File: src/rtl/vm_input_pkg.sv
// rtl/vm_input_pkg.sv - shared constants and types for the vending-machine input conditioner
//
// Purpose : coin credit constants, channel numbering, front-end FSM states and a
//           small helper used to size the shared debounce/repeat counters.
// Ports   : none (package)
package vm_input_pkg;

    localparam logic [4:0] COIN_1  = 5'd1;
    localparam logic [4:0] COIN_5  = 5'd5;
    localparam logic [4:0] COIN_10 = 5'd10;
    localparam logic [4:0] COIN_20 = 5'd20;

    localparam int NUM_CH = 7;

    // Bit position of each input channel inside the top-level raw/stable/rise vectors.
    typedef enum logic [2:0] {
        CH_L   = 3'd0,
        CH_R   = 3'd1,
        CH_C   = 3'd2,
        CH_SW0 = 3'd3,
        CH_SW1 = 3'd4,
        CH_SW2 = 3'd5,
        CH_SW3 = 3'd6
    } channel_e;

    typedef enum logic {
        INIT = 1'b0,
        RUN  = 1'b1
    } state_e;

    function automatic int max3(input int a, input int b, input int c);
        int m;
        m = (a > b) ? a : b;
        return (m > c) ? m : c;
    endfunction

endpackage

File: src/rtl/vm_debounce_cell.sv
// rtl/vm_debounce_cell.sv - one input channel: 2-flop sync, debounce counter, stable level, rise detect
//
// Purpose : turns one raw asynchronous, bouncy input into a clean stable level and a
//           one-cycle rise indication (stable went 0->1 on the previous edge).
// Ports   : clk, rst        - system clock, async active-high reset
//           i_raw           - raw input
//           i_init_load     - while high, stable follows the synchronised input silently
//           o_stable        - debounced level
//           o_rise          - high for one cycle after stable rises
module vm_debounce_cell #(
    parameter int DEBOUNCE_CYCLES = 20000,
    parameter int CNT_W           = 15
) (
    input  logic clk,
    input  logic rst,
    input  logic i_raw,
    input  logic i_init_load,
    output logic o_stable,
    output logic o_rise
);

    localparam logic [CNT_W-1:0] CNT_LAST = CNT_W'(DEBOUNCE_CYCLES - 1);

    logic             r_sync1;
    logic             r_sync2;
    logic             r_stable;
    logic             r_stable_d;
    logic [CNT_W-1:0] r_cnt;

    always_ff @(posedge clk or posedge rst) begin
        if (rst) begin
            r_sync1    <= 1'b0;
            r_sync2    <= 1'b0;
            r_stable   <= 1'b0;
            r_stable_d <= 1'b0;
            r_cnt      <= '0;
        end else begin
            r_sync1 <= i_raw;
            r_sync2 <= r_sync1;
            if (i_init_load) begin
                // Load both copies so no rise is seen when leaving init.
                r_stable   <= r_sync2;
                r_stable_d <= r_sync2;
                r_cnt      <= '0;
            end else begin
                r_stable_d <= r_stable;
                if (r_sync2 == r_stable) begin
                    r_cnt <= '0;
                end else if (r_cnt == CNT_LAST) begin
                    r_stable <= r_sync2;
                    r_cnt    <= '0;
                end else begin
                    r_cnt <= r_cnt + 1'b1;
                end
            end
        end
    end

    assign o_stable = r_stable;
    assign o_rise   = r_stable & ~r_stable_d;

endmodule

File: src/rtl/vm_input_conditioner.sv
// rtl/vm_input_conditioner.sv - button/coin front end: debounce, press pulses, coin encode and inhibit
//
// Purpose : debounces L/R/C buttons and four coin switches, emits one-clock registered
//           pulses per clean press, encodes coins (highest value wins) and rejects coins
//           while coin_inhibit is high. Optional auto-repeat on L/R under the
//           BUTTON_REPEAT_EN macro.
// Ports   : clk, rst (async active-high)
//           L_button, R_button, C_button, switch[3:0], coin_inhibit - inputs
//           L_pulse, R_pulse, C_pulse                               - press pulses
//           coin_valid, coin_value[4:0], coin_reject, coin_conflict - coin pulses
//           ready                                                   - high in RUN
module vm_input_conditioner
    import vm_input_pkg::*;
#(
    parameter int DEBOUNCE_CYCLES = 20000,
    parameter int REPEAT_DELAY    = 500000,
    parameter int REPEAT_PERIOD   = 150000
) (
    input  logic       clk,
    input  logic       rst,
    input  logic       L_button,
    input  logic       R_button,
    input  logic       C_button,
    input  logic [3:0] switch,
    input  logic       coin_inhibit,
    output logic       L_pulse,
    output logic       R_pulse,
    output logic       C_pulse,
    output logic       coin_valid,
    output logic [4:0] coin_value,
    output logic       coin_reject,
    output logic       coin_conflict,
    output logic       ready
);

    localparam int CNT_W  = $clog2(max3(DEBOUNCE_CYCLES, REPEAT_DELAY, REPEAT_PERIOD) + 1);
    localparam int INIT_W = $clog2(DEBOUNCE_CYCLES + 2);
    localparam logic [INIT_W-1:0] INIT_LAST = INIT_W'(DEBOUNCE_CYCLES + 1);

    localparam int IL = int'(CH_L);
    localparam int IR = int'(CH_R);
    localparam int IC = int'(CH_C);

    logic [NUM_CH-1:0] w_raw;
    logic [NUM_CH-1:0] w_stable;
    logic [NUM_CH-1:0] w_rise;
    logic [3:0]        w_sw_rise;
    logic [4:0]        w_coin_val;
    logic              w_coin_any;
    logic              w_coin_multi;
    logic [1:0]        w_rep_fire;
    logic              w_init_load;
    logic              w_run;
    state_e            r_state;
    state_e            w_state_next;
    logic [INIT_W-1:0] r_init_cnt;

    logic       r_l_pulse, r_r_pulse, r_c_pulse;
    logic       r_coin_valid, r_coin_reject, r_coin_conflict;
    logic [4:0] r_coin_value;

    assign w_raw = {switch, C_button, R_button, L_button};

    for (genvar g = 0; g < NUM_CH; g++) begin : g_ch
        vm_debounce_cell #(
            .DEBOUNCE_CYCLES (DEBOUNCE_CYCLES),
            .CNT_W           (CNT_W)
        ) u_cell (
            .clk         (clk),
            .rst         (rst),
            .i_raw       (w_raw[g]),
            .i_init_load (w_init_load),
            .o_stable    (w_stable[g]),
            .o_rise      (w_rise[g])
        );
    end

    // INIT lasts DEBOUNCE_CYCLES+2 clocks so every synchroniser has settled before RUN.
    always_ff @(posedge clk or posedge rst) begin
        if (rst) begin
            r_state    <= INIT;
            r_init_cnt <= '0;
        end else begin
            r_state <= w_state_next;
            if (r_state == INIT && r_init_cnt != INIT_LAST) begin
                r_init_cnt <= r_init_cnt + 1'b1;
            end
        end
    end

    always_comb begin
        w_state_next = r_state;
        if (r_state == INIT && r_init_cnt == INIT_LAST) begin
            w_state_next = RUN;
        end
    end

    always_comb begin
        w_init_load = (r_state == INIT);
        w_run       = (r_state == RUN);
    end

    assign ready = w_run;

    assign w_sw_rise = w_rise[NUM_CH-1:int'(CH_SW0)];

    always_comb begin
        w_coin_val = '0;
        if (w_sw_rise[3])      w_coin_val = COIN_20;
        else if (w_sw_rise[2]) w_coin_val = COIN_10;
        else if (w_sw_rise[1]) w_coin_val = COIN_5;
        else if (w_sw_rise[0]) w_coin_val = COIN_1;
        w_coin_any   = |w_sw_rise;
        // More than one bit set: clearing the lowest set bit leaves something.
        w_coin_multi = (w_sw_rise & (w_sw_rise - 4'd1)) != 4'd0;
    end

`ifdef BUTTON_REPEAT_EN
    localparam logic [CNT_W-1:0] REP_DLY_LAST = CNT_W'(REPEAT_DELAY - 1);
    localparam logic [CNT_W-1:0] REP_PER_LAST = CNT_W'(REPEAT_PERIOD - 1);

    logic [1:0]       r_rep_act;
    logic [1:0]       r_rep_first;
    logic [CNT_W-1:0] r_rep_cnt [2];
    logic [1:0]       w_rep_hold;
    logic             w_both_held;

    // Index 0 = L, 1 = R. Holding both buttons cancels repeat on both.
    always_comb begin
        w_both_held = w_stable[IL] & w_stable[IR];
        w_rep_hold  = {w_stable[IR], w_stable[IL]} & {2{w_run & ~w_both_held}};
        for (int i = 0; i < 2; i++) begin
            w_rep_fire[i] = w_rep_hold[i] & r_rep_act[i] &
                            (r_rep_cnt[i] == (r_rep_first[i] ? REP_DLY_LAST : REP_PER_LAST));
        end
    end

    always_ff @(posedge clk or posedge rst) begin
        if (rst) begin
            r_rep_act   <= '0;
            r_rep_first <= '1;
            for (int i = 0; i < 2; i++) r_rep_cnt[i] <= '0;
        end else begin
            for (int i = 0; i < 2; i++) begin
                if (!w_rep_hold[i]) begin
                    r_rep_act[i]   <= 1'b0;
                    r_rep_first[i] <= 1'b1;
                    r_rep_cnt[i]   <= '0;
                end else if (w_rise[i]) begin
                    // Timer starts on the edge that registers the press pulse.
                    r_rep_act[i]   <= 1'b1;
                    r_rep_first[i] <= 1'b1;
                    r_rep_cnt[i]   <= '0;
                end else if (w_rep_fire[i]) begin
                    r_rep_first[i] <= 1'b0;
                    r_rep_cnt[i]   <= '0;
                end else if (r_rep_act[i]) begin
                    r_rep_cnt[i] <= r_rep_cnt[i] + 1'b1;
                end
            end
        end
    end
`else
    logic w_unused_stable;
    assign w_unused_stable = ^w_stable;
    assign w_rep_fire      = 2'b00;
`endif

    always_ff @(posedge clk or posedge rst) begin
        if (rst) begin
            r_l_pulse       <= 1'b0;
            r_r_pulse       <= 1'b0;
            r_c_pulse       <= 1'b0;
            r_coin_valid    <= 1'b0;
            r_coin_reject   <= 1'b0;
            r_coin_conflict <= 1'b0;
            r_coin_value    <= '0;
        end else begin
            r_l_pulse       <= w_run & (w_rise[IL] | w_rep_fire[0]);
            r_r_pulse       <= w_run & (w_rise[IR] | w_rep_fire[1]);
            r_c_pulse       <= w_run & w_rise[IC];
            r_coin_valid    <= w_run & w_coin_any & ~coin_inhibit;
            r_coin_reject   <= w_run & w_coin_any & coin_inhibit;
            r_coin_conflict <= w_run & w_coin_multi;
            r_coin_value    <= w_run ? w_coin_val : 5'd0;
        end
    end

    assign L_pulse       = r_l_pulse;
    assign R_pulse       = r_r_pulse;
    assign C_pulse       = r_c_pulse;
    assign coin_valid    = r_coin_valid;
    assign coin_reject   = r_coin_reject;
    assign coin_conflict = r_coin_conflict;
    assign coin_value    = r_coin_value;

endmodule

File: config.mk
export PLATFORM = asap7
export DESIGN_NAME = vm_input_conditioner
export DESIGN_NICKNAME = d
export VERILOG_FILES = /design/src/rtl/vm_input_pkg.sv /design/src/rtl/vm_debounce_cell.sv /design/src/rtl/vm_input_conditioner.sv
export SDC_FILE = /design/constraint.sdc
export NUM_CORES = 1
export LEC_CHECK = 0
export ABC_AREA = 1
export BUFFER_PORTS_ARGS = -buffer_cell BUFx2_ASAP7_75t_R
export CORE_MARGIN = 0.75
export CORE_UTILIZATION = 50
export CORNER = WC
export CTS_BUF_LIST = BUFx4_ASAP7_75t_R
export CTS_CLUSTER_SIZE = 8
export DETAILED_ROUTE_END_ITERATION = 12
export PLACE_DENSITY = 0.69
export SLEW_MARGIN = 15
export SYNTH_ARGS = -nofsm -noshare
export SYNTH_HDL_FRONTEND = slang
export SYNTH_HIERARCHICAL = 1
export SYNTH_MINIMUM_KEEP_SIZE = 0
export SYNTH_SLANG_ARGS = --single-unit
export TNS_END_PERCENT = 1
File: constraint.sdc
# times in ps, capacitances in fF
create_clock -name clk -period 705 [get_ports clk]
set_input_delay 35.25 -clock clk [delete_from_list [all_inputs] [get_ports clk]]
set_output_delay 35.25 -clock clk [all_outputs]
set_load 10 [all_outputs]
==> results of run 1 <==
## worst paths after layout
path,from,cells after the start,to
hold reg to reg,g_ch[4].u_cell/r_sync1,1,g_ch[4].u_cell/r_sync2
min in group asynchronous,rst,4,g_ch[3].u_cell/r_cnt[14]
max in group asynchronous,rst,5,g_ch[3].u_cell/r_cnt[5]
hold / removal,switch[3],5,g_ch[6].u_cell/r_sync1
setup / recovery,ready,3,ready
setup reg to reg,g_ch[3].u_cell/r_cnt[12],8,g_ch[3].u_cell/r_cnt[17]
## through the flow
stage               utilization  instances
detailed placement        0.529       1658
finish                    0.544       1722
global placement          0.529       1658
global route              0.544       1722
floorplan                     -       1513
CTS                       0.544       1721
## cells in the mapped netlist
| master | number |
|---|---|
| NAND2x2 | 30 |
| NOR2x1 | 240 |
| BUFx4f | 7 |
| NAND2x1 | 154 |
| NAND3x1 | 56 |
| AO21x1 | 10 |
| TIEHIx1 | 8 |
| XNOR2x2 | 23 |
| NAND3x2 | 7 |
| AOI21x1 | 57 |
| BUFx12f | 8 |
| NOR3x1 | 36 |
| XOR2x2 | 74 |
| OA211x2 | 2 |
| DFFASRHQNx1 | 187 |
| AND3x1 | 32 |
| OR3x1 | 2 |
| OAI21x1 | 65 |
| AND2x4 | 7 |
| BUFx2 | 4 |
| BUFx6f | 16 |
| OR2x2 | 1 |
| INVx1 | 219 |
| NOR2x2 | 32 |
| INVx2 | 7 |
| AND2x2 | 43 |
| INVx4 | 7 |
## registers in the layout, indices dropped and copies added, names as in the netlist
name,flops
ready,1
coin_reject,1
R_pulse,1
L_pulse,1
C_pulse,1
coin_valid,1
g_ch.u_cell/o_stable,7
coin_value,4
g_ch.u_cell/r_stable_d,7
g_ch.u_cell/r_cnt,133
g_ch.u_cell/r_sync1,7
coin_conflict,1
r_init_cnt,15
g_ch.u_cell/r_sync2,7
## tightest hold or removal path, stage by stage
cell   delay [ps]
BUFx2          23
BUFx2          26
BUFx2          26
BUFx2          26
BUFx2          26
## cell type report
cell class	instances	area share
clock inverter	14	0.00602
timing repair buffer	70	0.0256
tie	187	0.0407
tap	142	0.0206
inverter	233	0.0527
multi-input combinational	871	0.493
clock buffer	18	0.00914
sequential	187	0.353
## routing by layer
| metal | global-route usage | wire (um) | vias up | share of wire |
|---|---|---|---|---|
| M1 | - | - | 4279 | - |
| M2 | 0.189 | 1090 | 5984 | 0.42 |
| M3 | 0.163 | 1350 | 247 | 0.52 |
| M4 | 0.0180 | 127 | 20 | 0.049 |
| M5 | 0.0122 | 24 | 0 | 0.0093 |
| M6 | 0 | 0 | 0 | 0 |
| M7 | 0 | 0 | - | 0 |
## report_power, final
group / switching, uW / leakage [uW] / internal, uW
clock network: 87.0 / 0.0492 / 43.9
logic: 13.9 / 1.48 / 5.58
registers: 1.13 / 0.358 / 143
## cell families after synthesis
group | Yosys count | synth area share
flops | 187 | 0.380
other cells | 8 | 0.00188
xor+xnor | 97 | 0.0835
compound gates | 134 | 0.0823
buf+inv | 268 | 0.0866
simple gates | 640 | 0.366
==> impl_metrics.ini, run 1 <==
[setup_path]
crit_required_ps = 670
crit_type = flop to output pin
crit_family = buffers and inverters
end_kind = output pin
critical-path-max-stage-delay_ps = 93
crit_chain = BUFx5 > INVx1 > BUFx2
critPathArrivalTime_ps = 467
cp.buffers_inverters = 3
cpMaxStageDelayCell = DFFASRHQNx1
reg2reg_setup_slack_ps = 212
startpoint_type = flop
crit_fanout = 38

[die]
fp.dieH_um = 20.8
start_util = 0.504
design.core.area_um2 = 370
die_w_um = 20.8
num_rows = 71
floorplan.io_pins = 22
die-area_um2 = 433

[clock_network]
hold_buffers = 31
numCtsBuffers = 17
cts.sinks = 187
tritoncts = done
h-tree-depth = 4
cts_root_buf = BUFx4
clockBufferDepth = 2
clkLatencyLatePin_ps = 117
clkSlewWorstSetupHoldPaths_ps = 46
cts_resized = 0
postCtsSetupBuffers = 0

[placement]
globalplace.congestion = 0.545
dp_slack_ps = 217
io_buffers = 21
post_dp_cell_area_um2 = 196
dp_hpwl_um = 2000

[finish]
final_common_cell = NOR2x1
syn_to_final_growth_pct = 7.84
nFillCells = 1999
fin_nets = 1577
drive_gt1_frac = 0.212
final_cell_mix = 240 x NOR2x1, 219 x INVx1, 187 x DFFASRHQNx1, 187 x TIEHIx1, 154 x NAND2x1
design_area_um2 = 201
antennaDiodeCount = 0
regArea_um2 = 70.9
multiInputGateArea_um2 = 99.0

[detailed_routing]
via_count = 10500
viasPerCell = 6.11
routed_wl_um = 2590
first_iter_violations = 210
dr.pass1.iters = 3
drc = 0
wl_per_cell_um = 1.50
ant_nets = 0

[synthesis]
synth_top_area_frac = 0.380
syn_area_um2 = 186
postSynthCellCount = 1334
yosysUniqueCellTypes = 27
synth_top_cell_by_area = DFFASRHQNx1
seq_area_frac_synth = 0.380
synth.avg_cell_area_um2 = 0.140
synth.area.top_cells = DFFASRHQNx1 38%, NOR2x1 11%, NAND2x1 7.2%, XOR2x2 6.4%, INVx1 5.1%
ys_warn_count = 39
ys_ff_latch = 187

[global_route]
grt-ovfl-total = 0
grt_pass1_vias = 10200
grt_usage = 0.0782
grt_max_degree = 39
grt_pass1_wl_um = 4550

[sta]
max_slew_margin = 0.196
setup-violations-final = 0
fmax_mhz = 1990
setup_ws_ps = 203
finalSetupTns_ps = 0
finalMaxSlewViolations = 0
fin_crit_sh = 0.712
grt_setup_unrepaired = false
final-hold-violation-count = 0
worstMarginPinSlew_ps = 257
fin_skew_ps = 9.84
finalCriticalPeriod_ps = 502
hold_slack_ps = 16.5

[power]
ir_drop_v = 0.00131
power.leakage_uw = 1.89
power_density_mw_per_mm2 = 1480
power_uw = 297

[job]
maxCapViolCount = 0

[outcome]
status = finished clean

[min_path]
hold_class = input port to flop
Note: power is estimated with default switching activity, not from simulation.
==> run 2, diff against run 1 <==
PLACE_DENSITY = 0.72   (was 0.69)
clock period = 444 ps   (was 705 ps; I/O delays follow)
==> impl_metrics.ini, run 2 (synthesis results as in run 1) <==
[finish]
utilization = 0.553
fin_nets = 1611
syn_to_final_growth_pct = 9.58
drive_gt1_frac = 0.229
final_cell_mix = 240 x NOR2x1, 219 x INVx1, 187 x DFFASRHQNx1, 187 x TIEHIx1, 154 x NAND2x1
largest_register_ffs = 133
top_register = g_ch.u_cell/r_cnt
antennaDiodeCount = 0
largestRegisters = g_ch.u_cell/r_cnt: 133 flops, r_init_cnt: 15 flops
final_common_cell = NOR2x1

[power]
power_density_mw_per_mm2 = 2360
ir_drop_v = 0.00180
p_seq_frac = 0.476
combPwrFrac = 0.069
p_int_uw = 309
p_sw_uw = 171
power.leakage_uw = 1.95
p_clk_frac = 0.455
power.share.switching = 0.355

[sta]
final-hold-violation-count = 0
finalCriticalPeriod_ps = 397
max_slew_margin = 0.479
finalMaxSlewViolations = 0
setup_ws_ps = 47.1
fin_crit_sh = 0.894
grt_setup_unrepaired = false
hold_slack_ps = 5.15
worstMarginPinSlew_ps = 167
setup-violations-final = 0
finalSetupTns_ps = 0
fin_skew_ps = 11.1
fmax_mhz = 2520

[die]
num_rows = 71
fp.dieH_um = 20.8
floorplan.io_pins = 22
die_w_um = 20.8
die-area_um2 = 433
start_util = 0.504
design.core.area_um2 = 370

[clock_network]
tritoncts = done
cts.sinks = 187
h-tree-depth = 4
cts_root_buf = BUFx4
clkLatencyLatePin_ps = 119
numCtsBuffers = 17
clkSlewWorstSetupHoldPaths_ps = 50
clockBufferDepth = 2

[setup_path]
crit_required_ps = 526
crit_fanout = 10
critPathArrivalTime_ps = 479
startpoint_type = flop
reg2reg_depth = 7
crit_type = flop to flop
end_kind = flop

[detailed_routing]
ant_nets = 0
first_iter_violations = 177
via_count = 10600
drc = 0
viasPerCell = 6.05
dr.pass1.iters = 4
routed_wl_um = 2590
wl_per_cell_um = 1.47

[global_route]
grt-ovfl-total = 0
globalRoutem2Util = 0.189
busiest_layer = M2
grt_usage = 0.0780
m4_usage = 0.0176
grt_pass1_vias = 10200
grt_max_degree = 24
grt_pass1_wl_um = 4560
grt_use_m3 = 0.161

[outcome]
status = finished clean

[min_path]
hold_class = input port to async pin

[job]
maxCapViolCount = 0

[placement]
dp_hpwl_um = 1990
io_buffers = 21
globalplace.congestion = 0.547
dp_slack_ps = 54.0
## run 2: stage by stage
stage / std cells / instance area (um^2) / power, uW
final: 1756 / 204 / 482
after global routing: 1756 / 204 / 501
after CTS: 1756 / 204 / 487
after detailed placement: 1682 / 198 / 266
after global placement: 1682 / 198 / 266
after floorplan: 1513 / 194 / 261
## run 2: cell type report
| type | instances | area, um^2 |
|---|---|---|
| clock buffers | 18 | 1.84 |
| clock inverters | 14 | 1.78 |
| fillers | 1893 | 165 |
| inverters | 233 | 10.6 |
| multi-input cells | 871 | 99.0 |
| flip-flops and latches | 187 | 70.9 |
| well taps | 142 | 4.14 |
| tie cells | 187 | 8.18 |
| repair buffers | 104 | 7.81 |
## run 2: power groups by stage
stage	Combinational [uW]	Sequential (uW)	Clock (uW)
2_1_floorplan	23.9	237	0
3_3_place_gp	28.6	237	0
3_5_place_dp	28.8	237	0
4_1_cts	33.4	230	224
5_1_grt	36.4	230	235
6_report	33.5	230	219
## run 2: worst max-delay path, stage by stage (launching register included)
cell and delay [ps]:
DFFASRHQNx1 144, NAND2x2 32, NOR2x1 19, AND2x2 34, NAND2x1 19, OAI21x1 18, BUFx2 60, AOI21x1 30
## run 2: layer usage
| metal | up-vias | routed length (um) | part of all wire |
|---|---|---|---|
| M1 | 4346 | - | - |
| M5 | 0 | 23 | 0.0089 |
| M4 | 20 | 137 | 0.053 |
| M2 | 5967 | 1090 | 0.42 |
| M6 | 0 | 0 | 0 |
| M3 | 283 | 1340 | 0.52 |
| M7 | - | 0 | 0 |
## run 2: worst paths after layout
check / slack, ps / startpoint / to
max in group asynchronous: 268 / rst / g_ch[5].u_cell/r_cnt[4]
worst min-delay path: 5 / rst / g_ch[3].u_cell/r_cnt[0]
worst max-delay path: 47 / g_ch[3].u_cell/r_cnt[8] / g_ch[3].u_cell/r_cnt[13]
min in group clk: 25 / switch[3] / g_ch[6].u_cell/r_sync1
worst max register to register: 47 / g_ch[3].u_cell/r_cnt[8] / g_ch[3].u_cell/r_cnt[13]
worst min register to register: 62 / g_ch[0].u_cell/r_sync1 / g_ch[0].u_cell/r_sync2
## run 2: timing repair
action / in CTS / in global routing
setup buffers: 1 / 0
endpoints found under the setup margin: 1 / 0
hold endpoints to repair: 136 / 0
resized for setup: 0 / 0
hold buffers: 41 / 0
==> run 3, diff against run 2 <==
SETUP_SLACK_MARGIN = 50.0   (was unset)
==> impl_metrics.ini, run 3 (synthesis results as in run 1) <==
[outcome]
status = finished clean

[finish]
final_cell_mix = 239 x NOR2x1, 219 x INVx1, 187 x DFFASRHQNx1, 187 x TIEHIx1, 154 x NAND2x1
antennaDiodeCount = 0
syn_to_final_growth_pct = 10.3
fin_nets = 1625
top_register = g_ch.u_cell/r_cnt
largest_register_ffs = 133
design_area_um2 = 206
final_common_cell = NOR2x1
drive_gt1_frac = 0.236
largestRegisters = g_ch.u_cell/r_cnt: 133 flops, r_init_cnt: 15 flops

[sta]
max_slew_margin = 0.486
setup-violations-final = 0
fin_skew_ps = 10.6
grt_setup_unrepaired = true
final-hold-violation-count = 0
setup_ws_ps = 48.5
worstMarginPinSlew_ps = 164
finalMaxSlewViolations = 0
fmax_mhz = 2530
finalCriticalPeriod_ps = 395
fin_crit_sh = 0.891

[setup_path]
rr_endpoint = r_init_cnt[14]
startpoint_type = flop
end_kind = flop
crit_type = flop to flop
rr_startpoint = r_init_cnt[2]
reg2reg_setup_slack_ps = 49
critPathArrivalTime_ps = 481
crit_required_ps = 530
reg2reg_depth = 6
crit_fanout = 6

[placement]
dp_hpwl_um = 1990
dp_slack_ps = 54.0
io_buffers = 21
post_dp_cell_area_um2 = 198
globalplace.congestion = 0.547

[die]
die-area_um2 = 433
floorplan.io_pins = 22
num_rows = 71
die_w_um = 20.8
fp.dieH_um = 20.8
design.core.area_um2 = 370
start_util = 0.504

[global_route]
grt_pass1_vias = 10200
grt_max_degree = 24
grt_usage = 0.0780
grt_pass1_wl_um = 4560
grt-ovfl-total = 0

[power]
ir_drop_v = 0.00180
power.leakage_uw = 1.98
power_density_mw_per_mm2 = 2350
power_uw = 482

[clock_network]
cts_root_buf = BUFx4
cts.sinks = 187
clkSlewWorstSetupHoldPaths_ps = 49
clkLatencyLatePin_ps = 119
tritoncts = done
h-tree-depth = 4
numCtsBuffers = 17
clockBufferDepth = 2

[detailed_routing]
routed_wl_um = 2600
viasPerCell = 6.01
wl_per_cell_um = 1.47
via_count = 10600
first_iter_violations = 182
drc = 0
dr.pass1.iters = 4
ant_nets = 0

[min_path]
hold_class = input port to async pin

[job]
maxCapViolCount = 0
-- run 3: cell types whose count changed in the layout (fill, tap and decap cells not counted) --
cell | before | now
BUFx3 | 3 | 5
BUFx2 | 98 | 108
NOR2x2 | 32 | 33
NOR2x1 | 240 | 239
BUFx6f | 2 | 4
-- run 3: worst max-delay path by stage --
stage | startpoint | end | slack, ps | cells past startpoint
2_1_floorplan | ready | r_init_cnt[14] | -133 | 3
5_1_grt | r_init_cnt[2] | r_init_cnt[14] | 38 | 6
3_5_place_dp | r_init_cnt[0] | r_init_cnt[12] | 54 | 6
4_1_cts | g_ch[3].u_cell/r_cnt[17] | g_ch[3].u_cell/r_cnt[13] | 46 | 7
3_3_place_gp | r_init_cnt[2] | r_init_cnt[12] | 59 | 6
6_report | r_init_cnt[2] | r_init_cnt[14] | 49 | 6
-- run 3: final cells by class --
cell class	instances	area [um^2]
Inverter	233	10.6
Timing Repair Buffer	118	9.01
Multi-Input combinational cell	871	99.1
Clock buffer	18	1.84
Clock inverter	14	1.78
Tie cell	187	8.18
Fill cell	1893	164
Sequential cell	187	70.9
Tap cell	142	4.14
-- run 3: routing by layer --
| metal | vias up | track usage | routed length (um) |
|---|---|---|---|
| M7 | - | 0 | 0 |
| M4 | 20 | 0.0176 | 126 |
| M5 | 0 | 0.0123 | 23 |
| M6 | 0 | 0 | 0 |
| M1 | 4374 | - | - |
| M3 | 245 | 0.161 | 1350 |
| M2 | 5992 | 0.189 | 1100 |
-- run 3: timing repair --
| item | CTS | global route |
|---|---|---|
| hold endpoints to repair | 136 | 0 |
| pin swaps | 0 | 0 |
| gates cloned | 0 | 0 |
| resized for setup | 1 | 1 |
| endpoints found under the setup margin | 7 | 101 |
| hold buffers | 41 | 0 |
| setup buffers | 1 | 14 |
-- run 3: worst max-delay path, cell delays in order, from the launching register on --
cell and delay (ps):
DFFASRHQNx1 133, NOR2x1 48, NAND2x2 43, NOR2x1 39
NAND2x1 36, XOR2x2 48, OAI21x1 17
-- run 3: stage by stage --
step                      setup TNS, ps  hold slack (ps)  cells   util
final                                 0             5.62   1770  0.556
after global routing                  0             5.84   1770  0.556
after CTS                             0             3.72   1756  0.553
after detailed placement              0             29.1   1682  0.535
after global placement                0             29.0   1682  0.535
after floorplan                  -11651             3.34   1513      -
-- run 3: where the power goes --
| group | internal, uW | total, uW | leakage (uW) | switching, uW |
|---|---|---|---|---|
| sequential | 227 | 230 | 0.358 | 1.78 |
| combinational | 9.56 | 33.5 | 1.57 | 22.3 |
| clock | 72.2 | 219 | 0.0526 | 147 |
| total | 309 | 482 | 1.98 | 171 |
